**config.mk**
```make
export PLATFORM = asap7
export DESIGN_NAME = vga_timing_gen
export DESIGN_NICKNAME = d
export VERILOG_FILES = /design/src/rtl/vga_timing_pkg.sv /design/src/rtl/vga_timing_gen_pixel_clk_en.sv /design/src/rtl/vga_timing_gen.sv
export SDC_FILE = /design/constraint.sdc
export NUM_CORES = 1
export LEC_CHECK = 0
export BUFFER_PORTS_ARGS = -buffer_cell BUFx4_ASAP7_75t_R
export CAP_MARGIN = 15
export CORE_MARGIN = 3
export CORE_UTILIZATION = 50
export CORNER = TC
export DETAILED_ROUTE_END_ITERATION = 10
export GPL_TIMING_DRIVEN = 0
export PLACE_DENSITY = 0.76
export SETUP_SLACK_MARGIN = 20.0
export SYNTH_ARGS = -nofsm -noshare
export SYNTH_HDL_FRONTEND = slang
export SYNTH_HIERARCHICAL = 1
export SYNTH_MINIMUM_KEEP_SIZE = 0
export SYNTH_SLANG_ARGS = --single-unit
```
**constraint.sdc**
```tcl
# times in ps, capacitances in fF
create_clock -name clk -period 275 [get_ports clk]
set_input_delay 13.75 -clock clk [delete_from_list [all_inputs] [get_ports clk]]
set_output_delay 13.75 -clock clk [all_outputs]
set_load 0.5 [all_outputs]
```
**src/rtl/vga_timing_pkg.sv**
```systemverilog
// 640x480@60 Hz raster constants shared by the timing generator, pixel painter and game logic.
// Counter values are 10-bit unsigned throughout.
package vga_timing_pkg;

    typedef logic [9:0] cnt_t;

    localparam int CNT_W       = 10;

    localparam int H_TOTAL     = 800;
    localparam int H_SYNC      = 96;
    localparam int H_VIS_START = 144;
    localparam int H_VIS_END   = 784;

    localparam int V_TOTAL     = 525;
    localparam int V_SYNC      = 2;
    localparam int V_VIS_START = 35;
    localparam int V_VIS_END   = 515;

    // Half-open window test: lo <= v < hi.
    function automatic logic in_window(cnt_t v, cnt_t lo, cnt_t hi);
        return (v >= lo) && (v < hi);
    endfunction

endpackage

```
**src/rtl/vga_timing_gen_pixel_clk_en.sv**
```systemverilog
// Pixel-rate clock enable: a free-running 0..CLK_DIV-1 counter whose last count
// marks the system-clock edge on which the raster counters advance.
module pixel_clk_en #(
    parameter int CLK_DIV = 4
) (
    input  logic clk,
    input  logic Reset,
    output logic pix_en
);

    localparam int DIV_W = (CLK_DIV > 1) ? $clog2(CLK_DIV) : 1;
    localparam logic [DIV_W-1:0] DIV_LAST = DIV_W'(CLK_DIV - 1);

    logic [DIV_W-1:0] div_q;
    logic [DIV_W-1:0] div_d;

    // With CLK_DIV=1 the counter sits at 0 == DIV_LAST, so pix_en stays high.
    always_comb begin
        div_d = div_q + DIV_W'(1);
        if (div_q == DIV_LAST) begin
            div_d = '0;
        end
    end

    always_ff @(posedge clk or posedge Reset) begin
        if (Reset) begin
            div_q <= '0;
        end else begin
            div_q <= div_d;
        end
    end

    assign pix_en = (div_q == DIV_LAST);

endmodule

```
**src/rtl/vga_timing_gen.sv**
```systemverilog
// VGA raster timing: horizontal/vertical pixel counters stepped by the pixel enable,
// with sync, visible-window and once-per-frame tick decoded combinationally from them.
module vga_timing_gen
    import vga_timing_pkg::cnt_t;
    import vga_timing_pkg::in_window;
#(
    parameter int CLK_DIV     = 4,
    parameter int H_TOTAL     = vga_timing_pkg::H_TOTAL,
    parameter int H_SYNC      = vga_timing_pkg::H_SYNC,
    parameter int H_VIS_START = vga_timing_pkg::H_VIS_START,
    parameter int H_VIS_END   = vga_timing_pkg::H_VIS_END,
    parameter int V_TOTAL     = vga_timing_pkg::V_TOTAL,
    parameter int V_SYNC      = vga_timing_pkg::V_SYNC,
    parameter int V_VIS_START = vga_timing_pkg::V_VIS_START,
    parameter int V_VIS_END   = vga_timing_pkg::V_VIS_END
) (
    input  logic       clk,
    input  logic       Reset,
    output logic [9:0] hCount,
    output logic [9:0] vCount,
    output logic       hSync,
    output logic       vSync,
    output logic       bright,
    output logic       pix_en,
    output logic       frame_tick
);

    localparam cnt_t H_LAST = cnt_t'(H_TOTAL - 1);
    localparam cnt_t V_LAST = cnt_t'(V_TOTAL - 1);

    cnt_t h_q;
    cnt_t h_d;
    cnt_t v_q;
    cnt_t v_d;
    logic line_end;

    pixel_clk_en #(
        .CLK_DIV (CLK_DIV)
    ) u_clk_en (
        .clk    (clk),
        .Reset  (Reset),
        .pix_en (pix_en)
    );

    assign line_end = pix_en && (h_q == H_LAST);

    // Line wrap and the vertical step share one edge, so both come from the same decode.
    always_comb begin
        h_d = h_q;
        v_d = v_q;
        if (pix_en) begin
            h_d = (h_q == H_LAST) ? '0 : h_q + cnt_t'(1);
        end
        if (line_end) begin
            v_d = (v_q == V_LAST) ? '0 : v_q + cnt_t'(1);
        end
    end

    always_ff @(posedge clk or posedge Reset) begin
        if (Reset) begin
            h_q <= '0;
            v_q <= '0;
        end else begin
            h_q <= h_d;
            v_q <= v_d;
        end
    end

    assign hCount     = h_q;
    assign vCount     = v_q;
    assign hSync      = !(h_q < cnt_t'(H_SYNC));
    assign vSync      = !(v_q < cnt_t'(V_SYNC));
    assign bright     = in_window(h_q, cnt_t'(H_VIS_START), cnt_t'(H_VIS_END)) &&
                        in_window(v_q, cnt_t'(V_VIS_START), cnt_t'(V_VIS_END));
    assign frame_tick = line_end && (v_q == V_LAST);

endmodule
```
**asap7_excerpts/config.mk**
```make
# Excerpt of asap7/config.mk
# A value set with ?= is a default, which the design's own settings replace.
export DONT_USE_CELLS          = *x1p*_ASAP7* *xp*_ASAP7*
export DONT_USE_CELLS          += SDF* ICG*
export IO_PLACER_H             ?= M4
export IO_PLACER_V             ?= M5
export PLACE_DENSITY ?= 0.60
export MIN_ROUTING_LAYER       ?= M2
export MIN_CLK_ROUTING_LAYER   ?= M4
export MAX_ROUTING_LAYER       ?= M7
```
**asap7_excerpts/tech.lef**
```lef
# Excerpt of asap7/lef/asap7_tech_1x_201209.lef
LAYER M1
  TYPE ROUTING ;
  DIRECTION VERTICAL ;
  PITCH 0.036 ;
  WIDTH 0.018 ;
END M1
LAYER M2
  TYPE ROUTING ;
  DIRECTION HORIZONTAL ;
  WIDTH 0.018 ;
  PITCH 0.045 0.036 ;
END M2
LAYER M3
  TYPE ROUTING ;
  DIRECTION VERTICAL ;
  PITCH 0.036 ;
  WIDTH 0.018 ;
END M3
LAYER M4
  TYPE ROUTING ;
  DIRECTION HORIZONTAL ;
  PITCH 0.048 ;
  WIDTH 0.024 ;
END M4
LAYER M5
  TYPE ROUTING ;
  DIRECTION VERTICAL ;
  PITCH 0.048 ;
  WIDTH 0.024 ;
END M5
LAYER M6
  TYPE ROUTING ;
  DIRECTION HORIZONTAL ;
  PITCH 0.064 ;
  WIDTH 0.032 ;
END M6
LAYER M7
  TYPE ROUTING ;
  DIRECTION VERTICAL ;
  PITCH 0.064 ;
  WIDTH 0.032 ;
  TYPE ROUTING ;
  DIRECTION VERTICAL ;
END M7
# Excerpt of asap7/lef/asap7sc7p5t_28_R_1x_220121a.lef
SITE asap7sc7p5t
  CLASS CORE ;
  SIZE 0.054 BY 0.270 ;
END asap7sc7p5t
```
**asap7_excerpts/setRC.tcl**
```tcl
# Excerpt of asap7/setRC.tcl
# Resistance in kohm and capacitance in fF, per um of wire. Final timing uses extracted values instead.
set_layer_rc -layer M2 -resistance 4.62311E-02 -capacitance 1.84542E-01
set_layer_rc -layer M3 -resistance 3.63251E-02 -capacitance 1.53955E-01
set_layer_rc -layer M4 -resistance 2.03083E-02 -capacitance 1.89434E-01
set_layer_rc -layer M5 -resistance 1.93005E-02 -capacitance 1.71593E-01
set_layer_rc -layer M6 -resistance 1.18619E-02 -capacitance 1.76146E-01
set_layer_rc -layer M7 -resistance 1.25311E-02 -capacitance 1.47030E-01
set_wire_rc -signal -resistance 3.23151E-02 -capacitance 1.73323E-01
set_wire_rc -clock -resistance 5.13971E-02 -capacitance 1.44549E-01
```
**asap7_excerpts/cells.lib**
```liberty
/* Parts of the Liberty data used for synthesis and timing (excerpt, values as in the source).
   Cells: for some kinds of gate, the type with the most total area after synthesis of the first
   run. It also covers part of the worst setup path after layout of the first run. Delay tables are
   given for some arcs of that path, cut to the rows and columns near its slews and loads. Of an
   arc's conditions, only those that set its delay on the path are kept. Further tables are
   examples, with their first few index points only. All files have the units and conditions of the
   first. Other cells, attributes and tables are omitted. */
/* asap7/lib/NLDM/asap7sc7p5t_AO_RVT_TT_nldm_211120.lib.gz */
library (asap7sc7p5t_AO_RVT_TT_nldm_211120) {
  delay_model : table_lookup;
  capacitive_load_unit (1,ff);
  leakage_power_unit : "1pW";
  time_unit : "1ps";
  voltage_unit : "1V";
  nom_temperature : 25;
  nom_voltage : 0.7;
  operating_conditions (PVT_0P7V_25C) {
    process : 1;
    temperature : 25;
    voltage : 0.7;
  }
  lu_table_template (delay_template_7x7_x1) {
    variable_1 : input_net_transition;
    variable_2 : total_output_net_capacitance;
  }
  cell (AOI21x1_ASAP7_75t_R) {
    area : 0.11664;
    pin (Y) {
      direction : output;
      function : "(!A1 * !B) + (!A2 * !B)";
      timing () {
        related_pin : "B";
        timing_sense : negative_unate;
        timing_type : combinational;
        when : "(A1 * !A2)";
        cell_rise (delay_template_7x7_x1) {
          index_1 ("10, 20, 40");
          index_2 ("0.72, 1.44");
          values ( \
            "11.7541, 14.7002", \
            "14.8806, 17.9231", \
            "19.17, 23.2923" \
          );
        }
      }
    }
    pin (A1) {
      direction : input;
      capacitance : 1.11252;
    }
    pin (A2) {
      direction : input;
      capacitance : 0.963289;
    }
    pin (B) {
      direction : input;
      capacitance : 1.13437;
    }
  }
}
/* asap7/lib/NLDM/asap7sc7p5t_INVBUF_RVT_TT_nldm_220122.lib.gz */
library (asap7sc7p5t_INVBUF_RVT_TT_nldm_211120) {
  lu_table_template (delay_template_7x7_x1) {
    variable_1 : input_net_transition;
    variable_2 : total_output_net_capacitance;
  }
  cell (BUFx12_ASAP7_75t_R) {
    area : 0.23328;
    pin (Y) {
      direction : output;
      function : "A";
      timing () {
        related_pin : "A";
        timing_sense : positive_unate;
        timing_type : combinational;
        cell_fall (delay_template_7x7_x1) {
          index_1 ("10, 20, 40");
          index_2 ("5.76, 11.52");
          values ( \
            "25.5011, 28.3528", \
            "29.1456, 31.9539", \
            "36.3429, 39.1342" \
          );
        }
      }
    }
    pin (A) {
      direction : input;
      capacitance : 1.20393;
    }
  }
  cell (BUFx6f_ASAP7_75t_R) {
    area : 0.1458;
    pin (Y) {
      direction : output;
      function : "A";
      timing () {
        related_pin : "A";
        timing_sense : positive_unate;
        timing_type : combinational;
        cell_fall (delay_template_7x7_x1) {
          index_1 ("10, 20, 40");
          index_2 ("2.88, 5.76, 11.52");
          values ( \
            "17.6858, 19.9362, 23.7036", \
            "21.2604, 23.4789, 27.2467", \
            "27.2737, 29.6023, 33.501" \
          );
        }
      }
    }
    pin (A) {
      direction : input;
      capacitance : 1.20287;
    }
  }
  cell (INVx1_ASAP7_75t_R) {
    area : 0.04374;
    leakage_power () {
      value : 51.1588;
    }
    pin (Y) {
      direction : output;
      function : "!A";
    }
    pin (A) {
      direction : input;
      capacitance : 0.619928;
    }
  }
}
/* asap7/lib/NLDM/asap7sc7p5t_OA_RVT_TT_nldm_211120.lib.gz */
library (asap7sc7p5t_OA_RVT_TT_nldm_211120) {
  lu_table_template (delay_template_7x7_x1) {
    variable_1 : input_net_transition;
    variable_2 : total_output_net_capacitance;
  }
  cell (OA21x2_ASAP7_75t_R) {
    area : 0.10206;
    pin (Y) {
      direction : output;
      function : "(A1 * B) + (A2 * B)";
      timing () {
        related_pin : "B";
        timing_sense : positive_unate;
        timing_type : combinational;
        when : "(A1 * !A2)";
        cell_rise (delay_template_7x7_x1) {
          index_1 ("10, 20");
          index_2 ("1.44, 2.88");
          values ( \
            "22.9436, 26.6196", \
            "25.2324, 28.9025" \
          );
        }
      }
    }
    pin (A1) {
      direction : input;
      capacitance : 0.554684;
    }
    pin (A2) {
      direction : input;
      capacitance : 0.584891;
    }
    pin (B) {
      direction : input;
      capacitance : 0.572654;
    }
  }
}
/* asap7/lib/NLDM/asap7sc7p5t_SEQ_RVT_TT_nldm_220123.lib */
library (asap7sc7p5t_SEQ_RVT_TT_nldm_220123) {
  lu_table_template (delay_template_7x7) {
    variable_1 : input_net_transition;
    variable_2 : total_output_net_capacitance;
  }
  power_lut_template (passive_power_template_7x1) {
    variable_1 : input_transition_time;
  }
  cell (DFFASRHQNx1_ASAP7_75t_R) {
    area : 0.37908;
    leakage_power () {
      value : 288.555;
    }
    pin (QN) {
      direction : output;
      function : "IQN";
      timing () {
        related_pin : "CLK";
        timing_sense : non_unate;
        timing_type : rising_edge;
        cell_fall (delay_template_7x7) {
          index_1 ("20, 40");
          index_2 ("0.72, 1.44");
          values ( \
            "57.3852, 63.2169", \
            "63.0432, 68.8819" \
          );
        }
      }
    }
    pin (CLK) {
      direction : input;
      capacitance : 0.462899;
      internal_power () {
        when : "(!D * !RESETN * !SETN * !QN)";
        rise_power (passive_power_template_7x1) {
          index_1 ("5, 10, 20");
          values ( \
            "0.267014, 0.264108, 0.259228" \
          );
        }
      }
    }
    pin (D) {
      direction : input;
      capacitance : 0.561679;
    }
    pin (RESETN) {
      direction : input;
      capacitance : 0.73979;
    }
    pin (SETN) {
      direction : input;
      capacitance : 1.07945;
    }
    ff (IQN,IQNN) {
      clear : "!SETN";
      clocked_on : "CLK";
      next_state : "!D";
      preset : "!RESETN";
    }
  }
}
/* asap7/lib/NLDM/asap7sc7p5t_SIMPLE_RVT_TT_nldm_211120.lib.gz */
library (asap7sc7p5t_SIMPLE_RVT_TT_nldm_211120) {
  lu_table_template (delay_template_7x7_x1) {
    variable_1 : input_net_transition;
    variable_2 : total_output_net_capacitance;
  }
  cell (AND3x1_ASAP7_75t_R) {
    area : 0.08748;
    pin (Y) {
      direction : output;
      function : "(A * B * C)";
      timing () {
        related_pin : "B";
        timing_sense : positive_unate;
        timing_type : combinational;
        cell_fall (delay_template_7x7_x1) {
          index_1 ("5, 10, 20");
          index_2 ("1.44, 2.88, 5.76");
          values ( \
            "17.1845, 22.0656, 31.499", \
            "19.0343, 23.9222, 33.3599", \
            "22.4385, 27.3335, 36.799" \
          );
        }
      }
    }
    pin (A) {
      direction : input;
      capacitance : 0.589755;
    }
    pin (B) {
      direction : input;
      capacitance : 0.553015;
    }
    pin (C) {
      direction : input;
      capacitance : 0.55229;
    }
  }
  cell (NOR2x1_ASAP7_75t_R) {
    area : 0.08748;
    leakage_power () {
      value : 82.0628;
    }
    pin (Y) {
      direction : output;
      function : "(!A * !B)";
    }
    pin (A) {
      direction : input;
      capacitance : 1.00136;
    }
    pin (B) {
      direction : input;
      capacitance : 1.01718;
    }
  }
  cell (OR4x1_ASAP7_75t_R) {
    area : 0.10206;
    leakage_power () {
      value : 88.8269;
    }
    pin (Y) {
      direction : output;
      function : "(A) + (B) + (C) + (D)";
    }
    pin (A) {
      direction : input;
      capacitance : 0.596175;
    }
    pin (B) {
      direction : input;
      capacitance : 0.551855;
    }
    pin (C) {
      direction : input;
      capacitance : 0.547777;
    }
    pin (D) {
      direction : input;
      capacitance : 0.567232;
    }
  }
  cell (XNOR2x2_ASAP7_75t_R) {
    area : 0.16038;
    leakage_power () {
      value : 236.537;
    }
    pin (Y) {
      direction : output;
      function : "(A * B) + (!A * !B)";
    }
    pin (A) {
      direction : input;
      capacitance : 0.972655;
    }
    pin (B) {
      direction : input;
      capacitance : 0.940348;
    }
  }
}
```
The excerpt's cells in the synthesized netlist of the first run

Instances and area:

| library cell     | count | total area (µm²) |
|---|---|---|
| DFFASRHQNx1      | 22    | 8.340 |
| XNOR2x2          | 7     | 1.123 |
| INVx1            | 22    | 0.962 |
| NOR2x1           | 10    | 0.875 |
| OR4x1            | 7     | 0.714 |
| AND3x1           | 7     | 0.612 |
| OA21x2           | 4     | 0.408 |
| AOI21x1          | 2     | 0.233 |
| other types (24) | 58    | 6.532 |
| all cells        | 139   | 19.800 |

Worst setup path after layout of the first run, arc by arc

Extracted parasitics: loads include the wires, and delays are computed at the effective capacitance, not at the whole load.

Path type: flip-flop to output port
Launch clock arrival: 46.6 ps

Arcs:

| library cell | pins      | transitions  | wire delay to the input (ps) | slew at the input (ps) | fanout | load capacitance (fF) | arc delay (ps) |
|---|---|---|---|---|---|---|---|
| DFFASRHQNx1  | CLK -> QN | rise -> fall | 0.0                          | 34.6                   | 1      | 1.29                  | 66.1 |
| BUFx12       | A -> Y    | fall -> fall | 0.1                          | 26.2                   | 2      | 5.18                  | 30.9 |
| BUFx6f       | A -> Y    | fall -> fall | 0.8                          | 11.8                   | 9      | 8.63                  | 21.8 |
| AND3x1       | B -> Y    | fall -> fall | 1.5                          | 16.3                   | 2      | 1.76                  | 22.2 |
| OA211x2      | A2 -> Y   | fall -> fall | 0.2                          | 16.3                   | 1      | 1.17                  | 33.9 |
| AOI21x1      | B -> Y    | fall -> rise | 0.1                          | 14.9                   | 1      | 0.93                  | 14.1 |
| OA21x2       | B -> Y    | rise -> rise | 0.1                          | 19.5                   | 1      | 0.72                  | 23.3 |
| BUFx4        | A -> Y    | rise -> rise | 0.1                          | 9.1                    | 1      | 0.98                  | 22.5 |

Arrival: 284.4 ps
Data required time: 261.2 ps
Setup slack: -23.1 ps

==> results of run 1 <==
## metrics by stage
step / hold slack [ps] / area, µm² / power (mW) / cells
6_report: 14.7 / 27.4 / 0.0984 / 254
5_1_grt: 12.9 / 27.4 / 0.102 / 254
4_1_cts: 13.4 / 26.6 / 0.0991 / 249
3_5_place_dp: 24.1 / 24.7 / 0.0614 / 229
3_3_place_gp: 23.6 / 24.7 / 0.0613 / 229
2_1_floorplan: -2.29 / 20.8 / 0.0605 / 159
## sequential cells by signal, summed over array words and instances, names as in the netlist
signal / cells
hCount: 10
vCount: 10
u_clk_en/div_q: 2
## synthesized netlist by cell type, drive strengths merged
master	number	area share
OAI21	1	0.0059
XNOR2	11	0.092
OR4	7	0.036
TIEHI	2	0.0044
AOI21	2	0.012
OA21	4	0.021
BUF	5	0.030
OR3	3	0.013
NOR2	10	0.044
XOR2	1	0.0088
OA31	1	0.011
AOI211	1	0.0088
OR5	6	0.035
AOI221	1	0.010
INV	25	0.062
AND5	4	0.024
NAND2	3	0.013
OA211	2	0.012
OR2	3	0.013
AO22	1	0.0066
AND4	3	0.015
AO21	7	0.031
AND3	7	0.031
DFFASRHQN	22	0.42
AND2	5	0.022
NAND3	2	0.016
## worst max-delay path: cells and delay by family, from the launching register on
kind,cells,cell delay (ps)
flops,1,66
simple gates,1,22
buf+inv,3,75
compound gates,3,71
## path summary, 6_finish.rpt
| kind | from | to | slack (ps) | cells after the start |
|---|---|---|---|---|
| worst max register to register | u_clk_en/div_q[1] | hCount[9] | -2 | 8 |
| max in group asynchronous | Reset | hCount[9] | 216 | 3 |
| worst min register to register | u_clk_en/div_q[0] | u_clk_en/div_q[0] | 77 | 1 |
| worst max-delay path | hCount[5] | bright | -23 | 7 |
| worst min-delay path | Reset | u_clk_en/div_q[0] | 15 | 5 |
| min in group clk | u_clk_en/div_q[0] | u_clk_en/div_q[0] | 77 | 1 |
## final cells by class
| class | instances | area [µm²] |
|---|---|---|
| fill | 190 | 9.83 |
| sequential | 22 | 8.34 |
| inverter | 25 | 1.22 |
| timing repair buffer | 48 | 4.87 |
| tap | 44 | 1.28 |
| buffer | 5 | 0.642 |
| tie | 22 | 0.962 |
| multi-input combinational | 85 | 9.84 |
| clock buffer | 3 | 0.219 |
## metal layers
layer	GRT usage	share of wire
M3	0.0694	0.49
M5	0.0113	0.037
M7	0	0
M2	0.0750	0.34
M6	0	0
M4	0.0196	0.14
## power groups by stage
stage               Combinational (mW)  Sequential [mW]  Clock (mW)
detailed placement             0.00451           0.0569           0
global placement               0.00444           0.0569           0
global route                   0.00583           0.0547      0.0418
CTS                            0.00521           0.0548      0.0391
finish                         0.00527           0.0548      0.0383
floorplan                      0.00366           0.0569           0
## cell families (layout without fill, tap and decap cells)
logic type,after synthesis,in the layout,share of synthesized area
DFF,22,22,0.421
other,2,22,0.00442
buffers and inverters,30,81,0.0920
and+or+nand+nor,53,53,0.264
xor gates and xnor gates,12,12,0.101
AOI/OAI and AO/OA,20,20,0.118
## what timing repair did
action                                  in CTS  in global routing
hold buffers                                 3                  0
gates resized for setup                      8                  5
setup buffers                               14                  5
hold endpoints to repair                     2                  0
endpoints found under the setup margin      14                 19
pin swaps                                   11                  7
==> impl_metrics.toml, run 1 <==
[status]
status = "finished with violations"
violations = "negative setup slack"

[setup_path]
required_ps = 261
crit_chain = "BUFx12 > BUFx6f > AND3x1 > OA211x2 > AOI21x1 > OA21x2 > BUFx4"
critPathLaunchType = "register"
arrival_ps = 284
path_max_fanout = 9
endpoint_kind = "output port"
worst_path_max_delay_cell = "DFFASRHQNx1"
worstSetupPathType = "register to output port"
max_stage_delay_ps = 66

[layout]
final_cell_mix = "BUFx4, INVx1, DFFASRHQNx1, TIEHIx1, BUFx3"
postLayoutCoreUtil = 0.736
final_common_cell = "BUFx4"
syn2layout_area_growth_pct = 38.3
antenna_cells = 0
nNetsFinal = 214
drive_above_1_share = 0.400

[timing]
slew_headroom = 0.476
fin_ws_ps = -23.1
max_freq_ghz = 3.35
fin_crit_sh = 1.08
worst_pin_slew_ps = 168
finalSetupTns_ps = -48.1
hold_viol_final = 0
slew_violations = 0
period_needed_ps = 298
rsz0062_at_grt = "true"
clock_skew_ps = 3.66
finalSetupViolations = 5

[die]
rows = 22
start_util = 0.532
fp.dieArea_um2 = 151
fp.dieH_um = 12.3
die_w_um = 12.3
pin_count = 27
core_um2 = 37.2

[synth]
syn_avg_cell_area_um2 = 0.142
ys_seq_area_frac = 0.421
synthCells = 139
synthDistinctLibCells = 32
yosys_warnings = 33
syn-cell-area_um2 = 19.8
synth_seq_cells = 22

[clock_tree]
cts.sinks = 22
worstSkewPairLatency_ps = 47
clk_pin_slew_ps = 35
root_buffer = "BUFx2"
cts_made_buffers = 3
clockBufferDepth = 2
htreeDepth = 1
cts_tree = "built"

[routing]
drt-m2-wl_um = 147
num_vias = 1536
first_iter_violations = 29
wire_per_inst_um = 1.72
antenna_left = 0
wl_m4_um = 59
viasPerCell = 6.05
wl_um = 436
drc_errors = 0
dr.pass1.iters = 2
wl_m3_um = 213

[global_route]
grt_pass1_vias = 1427
grt_pass1_wl_um = 713
grt_max_degree = 21
track_usage = 0.0360
overflow = 0

[power_and_ir_drop]
pwr-share-clk = 0.390
p_leak_nw = 29.1
sw_frac_of_total = 0.317
power_switching_mw = 0.0312
p_seq_frac = 0.557
pwr-share-comb = 0.054
peakVddDrop_v = 0.00172
intPower_mw = 0.0672
powerDensity_mw_per_mm2 = 3590

[job]
drv_cap = 0

[placement]
dpl.hpwl_um = 330
port-buffer-count = 26
place_congestion = 0.490
post-place-ws_ps = -1.75

[worst_hold_path]
min_path_type = "input port to asynchronous set/reset pin"
(Power assumes the default switching activity.)
==> run 2: changes to the inputs <==
- PLACE_DENSITY: 0.76 -> 0.74
- clock period: 275 -> 313 ps (I/O delays scaled with it)
==> impl_metrics.toml, run 2 (synthesized netlist as in run 1, its figures left out) <==
[status]
status = "completed"

[global_route]
track_usage = 0.0329
grt_pass1_vias = 1425
overflow = 0
grt_pass1_wl_um = 661
grt_max_degree = 21

[timing]
worst_pin_slew_ps = 170
hold_ws_ps = 14.4
finalSetupTns_ps = 0
hold_viol_final = 0
max_freq_ghz = 3.27
fin_ws_ps = 7.59
period_needed_ps = 305
finalSetupViolations = 0
slew_headroom = 0.470
clock_skew_ps = 4.15
fin_crit_sh = 0.976
rsz0062_at_grt = "true"
slew_violations = 0

[die]
fp.dieArea_um2 = 151
start_util = 0.532
core_um2 = 37.2
rows = 22
fp.dieH_um = 12.3
pin_count = 27
die_w_um = 12.3

[clock_tree]
cts_tree = "built"
clk_pin_slew_ps = 39
root_buffer = "BUFx2"
cts_made_buffers = 3
clockBufferDepth = 2
cts.sinks = 22
worstSkewPairLatency_ps = 48
htreeDepth = 1

[routing]
dr.pass1.iters = 2
first_iter_violations = 4
viasPerCell = 6.06
drc_errors = 0
num_vias = 1496
wl_um = 420
antenna_left = 0
wire_per_inst_um = 1.70

[job]
drv_cap = 0

[setup_path]
endpoint_kind = "output port"
path_buf_inv = 3
path_max_fanout = 9
r2r-end = "vCount[8]"
critPathLaunchType = "register"
worstRegToRegCells = 7
worstSetupPathType = "register to output port"
arrival_ps = 290
crit_chain = "BUFx12 > BUFx6f > AND3x4 > OA211x2 > AOI21x1 > OA21x2 > BUFx4"
r2r_slack_ps = 37
path_delay_family = "buffers and inverters"
required_ps = 297
rr_startpoint = "u_clk_en/div_q[1]"
worst_path_max_delay_cell = "DFFASRHQNx1"
max_stage_delay_ps = 67

[layout]
drive_above_1_share = 0.374
nNetsFinal = 206
antenna_cells = 0
final_common_cell = "BUFx4"
final_cell_mix = "BUFx4, INVx1, DFFASRHQNx1, TIEHIx1, BUFx3"
syn2layout_area_growth_pct = 33.2

[power_and_ir_drop]
power_switching_mw = 0.0297
sw_frac_of_total = 0.331
peakVddDrop_v = 0.00153
powerDensity_mw_per_mm2 = 3410
pwr-share-clk = 0.414
p_seq_frac = 0.534
intPower_mw = 0.0602
p_leak_nw = 26.7
pwr-share-comb = 0.051

[placement]
dpl.hpwl_um = 328
place_congestion = 0.487
port-buffer-count = 26
post-place-ws_ps = 20.8

[worst_hold_path]
min_path_type = "input port to asynchronous set/reset pin"
==> run 2: cell count changes in the layout (fill, tap and decap cells not counted) <==
cell    previous run  this run
BUFx3             16        13
AND3x4             0         1
INVx3              0         1
AND3x1             7         6
AND5x1             3         4
BUFx6f             6         2
AND5x2             1         0
NOR2x2             2         1
BUFx4f             2         1
NOR2x1             8         9
==> run 2: repair_timing <==
item,4_1_cts,5_1_grt
hold buffers,3,0
pin swaps,2,2
gates resized for setup,4,4
endpoints found under the hold margin,2,0
setup endpoints to repair,1,5
setup buffers,8,3
==> run 2: metrics by stage <==
step / area [µm²] / std cells / util / power, mW
6_report: 26.4 / 247 / 0.709 / 0.0900
2_1_floorplan: 20.7 / 159 / - / 0.0532
3_5_place_dp: 24.6 / 229 / 0.661 / 0.0539
4_1_cts: 25.9 / 244 / 0.697 / 0.0910
3_3_place_gp: 24.6 / 229 / 0.661 / 0.0538
5_1_grt: 26.4 / 247 / 0.709 / 0.0935
==> run 2: area by class of cell <==
class	count	area (µm²)
buffer	5	0.642
clock buffer	3	0.219
clock inverter	1	0.0729
fill	206	10.8
inverter	25	1.22
multi-input combinational	85	9.72
sequential	22	8.34
tap	44	1.28
tie	22	0.962
timing repair buffer	40	3.91
==> run 2: tightest hold or removal path: cells and delay by family <==
kind     cells  cell delay, ps
buf+inv      5              82
==> run 2: worst max path at each step <==
stage / startpoint / end / depth (start not counted)
floorplan: u_clk_en/div_q[0] / vCount[8] / 6
global placement: u_clk_en/div_q[0] / vCount[8] / 6
detailed placement: u_clk_en/div_q[0] / vCount[8] / 6
CTS: u_clk_en/div_q[1] / frame_tick / 6
global route: hCount[5] / bright / 7
finish: hCount[5] / bright / 7
==> run 2: routing by layer <==
layer / wire length [µm] / GRT usage / vias up
M1: - / - / 570
M2: 155 / 0.0695 / 833
M3: 200 / 0.0634 / 77
M4: 47 / 0.0177 / 16
M5: 16 / 0.00968 / 0
M6: 0 / 0 / 0
M7: 0 / 0 / -
==> run 2: power by group through the flow <==
stage / logic [mW] / clock network (mW) / registers, mW
after floorplan: 0.00322 / 0 / 0.0499
after global placement: 0.00388 / 0 / 0.0500
after detailed placement: 0.00392 / 0 / 0.0500
after CTS: 0.00454 / 0.0384 / 0.0481
after global routing: 0.00501 / 0.0404 / 0.0480
final: 0.00462 / 0.0373 / 0.0481
==> run 3: changes to the inputs <==
--- a/config.mk
+++ b/config.mk
@@ -10,3 +10,3 @@
 export CORE_MARGIN = 3
-export CORE_UTILIZATION = 50
+export CORE_UTILIZATION = 56
 export CORNER = TC
@@ -14,3 +14,3 @@
 export GPL_TIMING_DRIVEN = 0
-export PLACE_DENSITY = 0.74
+export PLACE_DENSITY = 0.81
 export SETUP_SLACK_MARGIN = 20.0
==> constraint.sdc (replaced) <==
# times in ps, capacitances in fF
create_clock -name clk -period 313 [get_ports clk]
set_input_delay 62.6 -clock clk [delete_from_list [all_inputs] [get_ports clk]]
set_output_delay 62.6 -clock clk [all_outputs]
set_load 0.5 [all_outputs]
==> impl_metrics.toml, run 3 (synthesized netlist as in run 1, its figures left out) <==
[status]
status = "finished with violations"
violations = "negative setup slack"

[die]
rows = 21
core_um2 = 33.4
start_util = 0.593
die_w_um = 11.9
fp.dieArea_um2 = 143
pin_count = 27
fp.dieH_um = 11.9

[global_route]
grt_max_degree = 21
grt_pass1_wl_um = 669
overflow = 0
track_usage = 0.0364
grt_pass1_vias = 1362

[timing]
rsz0062_at_grt = "true"
slew_headroom = 0.457
finalSetupTns_ps = -63.7
hold_viol_final = 0
fin_ws_ps = -32.7
period_needed_ps = 346
slew_violations = 0
max_freq_ghz = 2.89
finalSetupViolations = 2
fin_crit_sh = 1.10
worst_pin_slew_ps = 174
clock_skew_ps = 3.73

[setup_path]
required_ps = 250
path_delay_family = "buffers and inverters"
worstSetupPathType = "register to output port"
r2r_slack_ps = 37
crit_chain = "BUFx12 > BUFx6f > AND3x1 > OA211x2 > AOI21x1 > OA21x2 > BUFx4"
max_stage_delay_ps = 66
path_buf_inv = 3
endpoint_kind = "output port"
arrival_ps = 283
path_max_fanout = 9
worst_path_max_delay_cell = "DFFASRHQNx1"
critPathLaunchType = "register"

[layout]
drive_above_1_share = 0.386
fill_cells = 163
antenna_cells = 0
final_cell_mix = "BUFx4, INVx1, DFFASRHQNx1, TIEHIx1, BUFx3"
regArea_um2 = 8.34
syn2layout_area_growth_pct = 34.8
nNetsFinal = 211
postLayoutCoreUtil = 0.799
final_common_cell = "BUFx4"
multi_input_area_um2 = 9.67

[placement]
place_congestion = 0.496
port-buffer-count = 26
dpl.hpwl_um = 337

[clock_tree]
root_buffer = "BUFx2"
worstSkewPairLatency_ps = 47
cts_tree = "built"
cts.sinks = 22
cts_made_buffers = 3
clk_pin_slew_ps = 35
clockBufferDepth = 2
cts_hold_buf = 0
htreeDepth = 1

[routing]
wl_m3_um = 218
drc_errors = 0
antenna_left = 0
wl_um = 435
wl_m4_um = 54
num_vias = 1521
wire_per_inst_um = 1.75
viasPerCell = 6.11
first_iter_violations = 9
dr.pass1.iters = 3
drt-m2-wl_um = 146

[power_and_ir_drop]
powerDensity_mw_per_mm2 = 3220
pwr-share-comb = 0.047
p_seq_frac = 0.560
sw_frac_of_total = 0.319
p_leak_nw = 28.0
intPower_mw = 0.0586
power_switching_mw = 0.0274
peakVddDrop_v = 0.00266
pwr-share-clk = 0.393

[job]
drv_cap = 0

[worst_hold_path]
min_path_type = "input port to asynchronous set/reset pin"
[run 3: worst paths after layout]
check,startpoint,endpoint,depth (start not counted)
min in group clk,u_clk_en/div_q[0],u_clk_en/div_q[0],1
hold reg to reg,u_clk_en/div_q[0],u_clk_en/div_q[0],1
hold / removal,Reset,u_clk_en/div_q[0],2
setup / recovery,hCount[5],bright,7
max in group asynchronous,Reset,hCount[5],2
setup reg to reg,hCount[5],vCount[4],7
[run 3: stage by stage]
step	instance area [µm²]	hold slack [ps]	setup WS [ps]	std cells	total power, mW
floorplan	20.7	46.6	25.5	159	0.0532
global placement	24.6	56.3	-16.1	227	0.0538
detailed placement	24.6	57.1	-17.7	227	0.0539
CTS	25.9	14.8	-31.9	241	0.0862
global route	26.7	12.2	-41.2	249	0.0893
finish	26.7	15.2	-32.7	249	0.0860
[run 3: repair_timing]
| action | CTS | global route |
|---|---|---|
| setup endpoints to repair | 3 | 4 |
| endpoints found under the hold margin | 0 | 0 |
| setup buffers | 11 | 8 |
| pin swaps | 3 | 4 |
| gates resized for setup | 5 | 2 |
[run 3: metal layers]
| layer | global-route usage | share of wire |
|---|---|---|
| M4 | 0.0177 | 0.12 |
| M5 | 0.00870 | 0.037 |
| M2 | 0.0750 | 0.34 |
| M6 | 0 | 0 |
| M3 | 0.0752 | 0.50 |
| M7 | 0 | 0 |
[run 3: layout make-up]
type / count / area share
multi-input combinational: 85 / 0.362
sequential: 22 / 0.313
timing repair buffer: 45 / 0.165
inverter: 25 / 0.0459
tap: 42 / 0.0459
tie: 22 / 0.0361
buffer: 5 / 0.0240
clock buffer: 3 / 0.00820
[run 3: power by group through the flow]
stage / registers [mW] / clock network, mW / logic (mW)
floorplan: 0.0499 / 0 / 0.00322
global placement: 0.0500 / 0 / 0.00389
detailed placement: 0.0500 / 0 / 0.00392
CTS: 0.0481 / 0.0341 / 0.00392
global route: 0.0481 / 0.0368 / 0.00442
finish: 0.0481 / 0.0338 / 0.00404
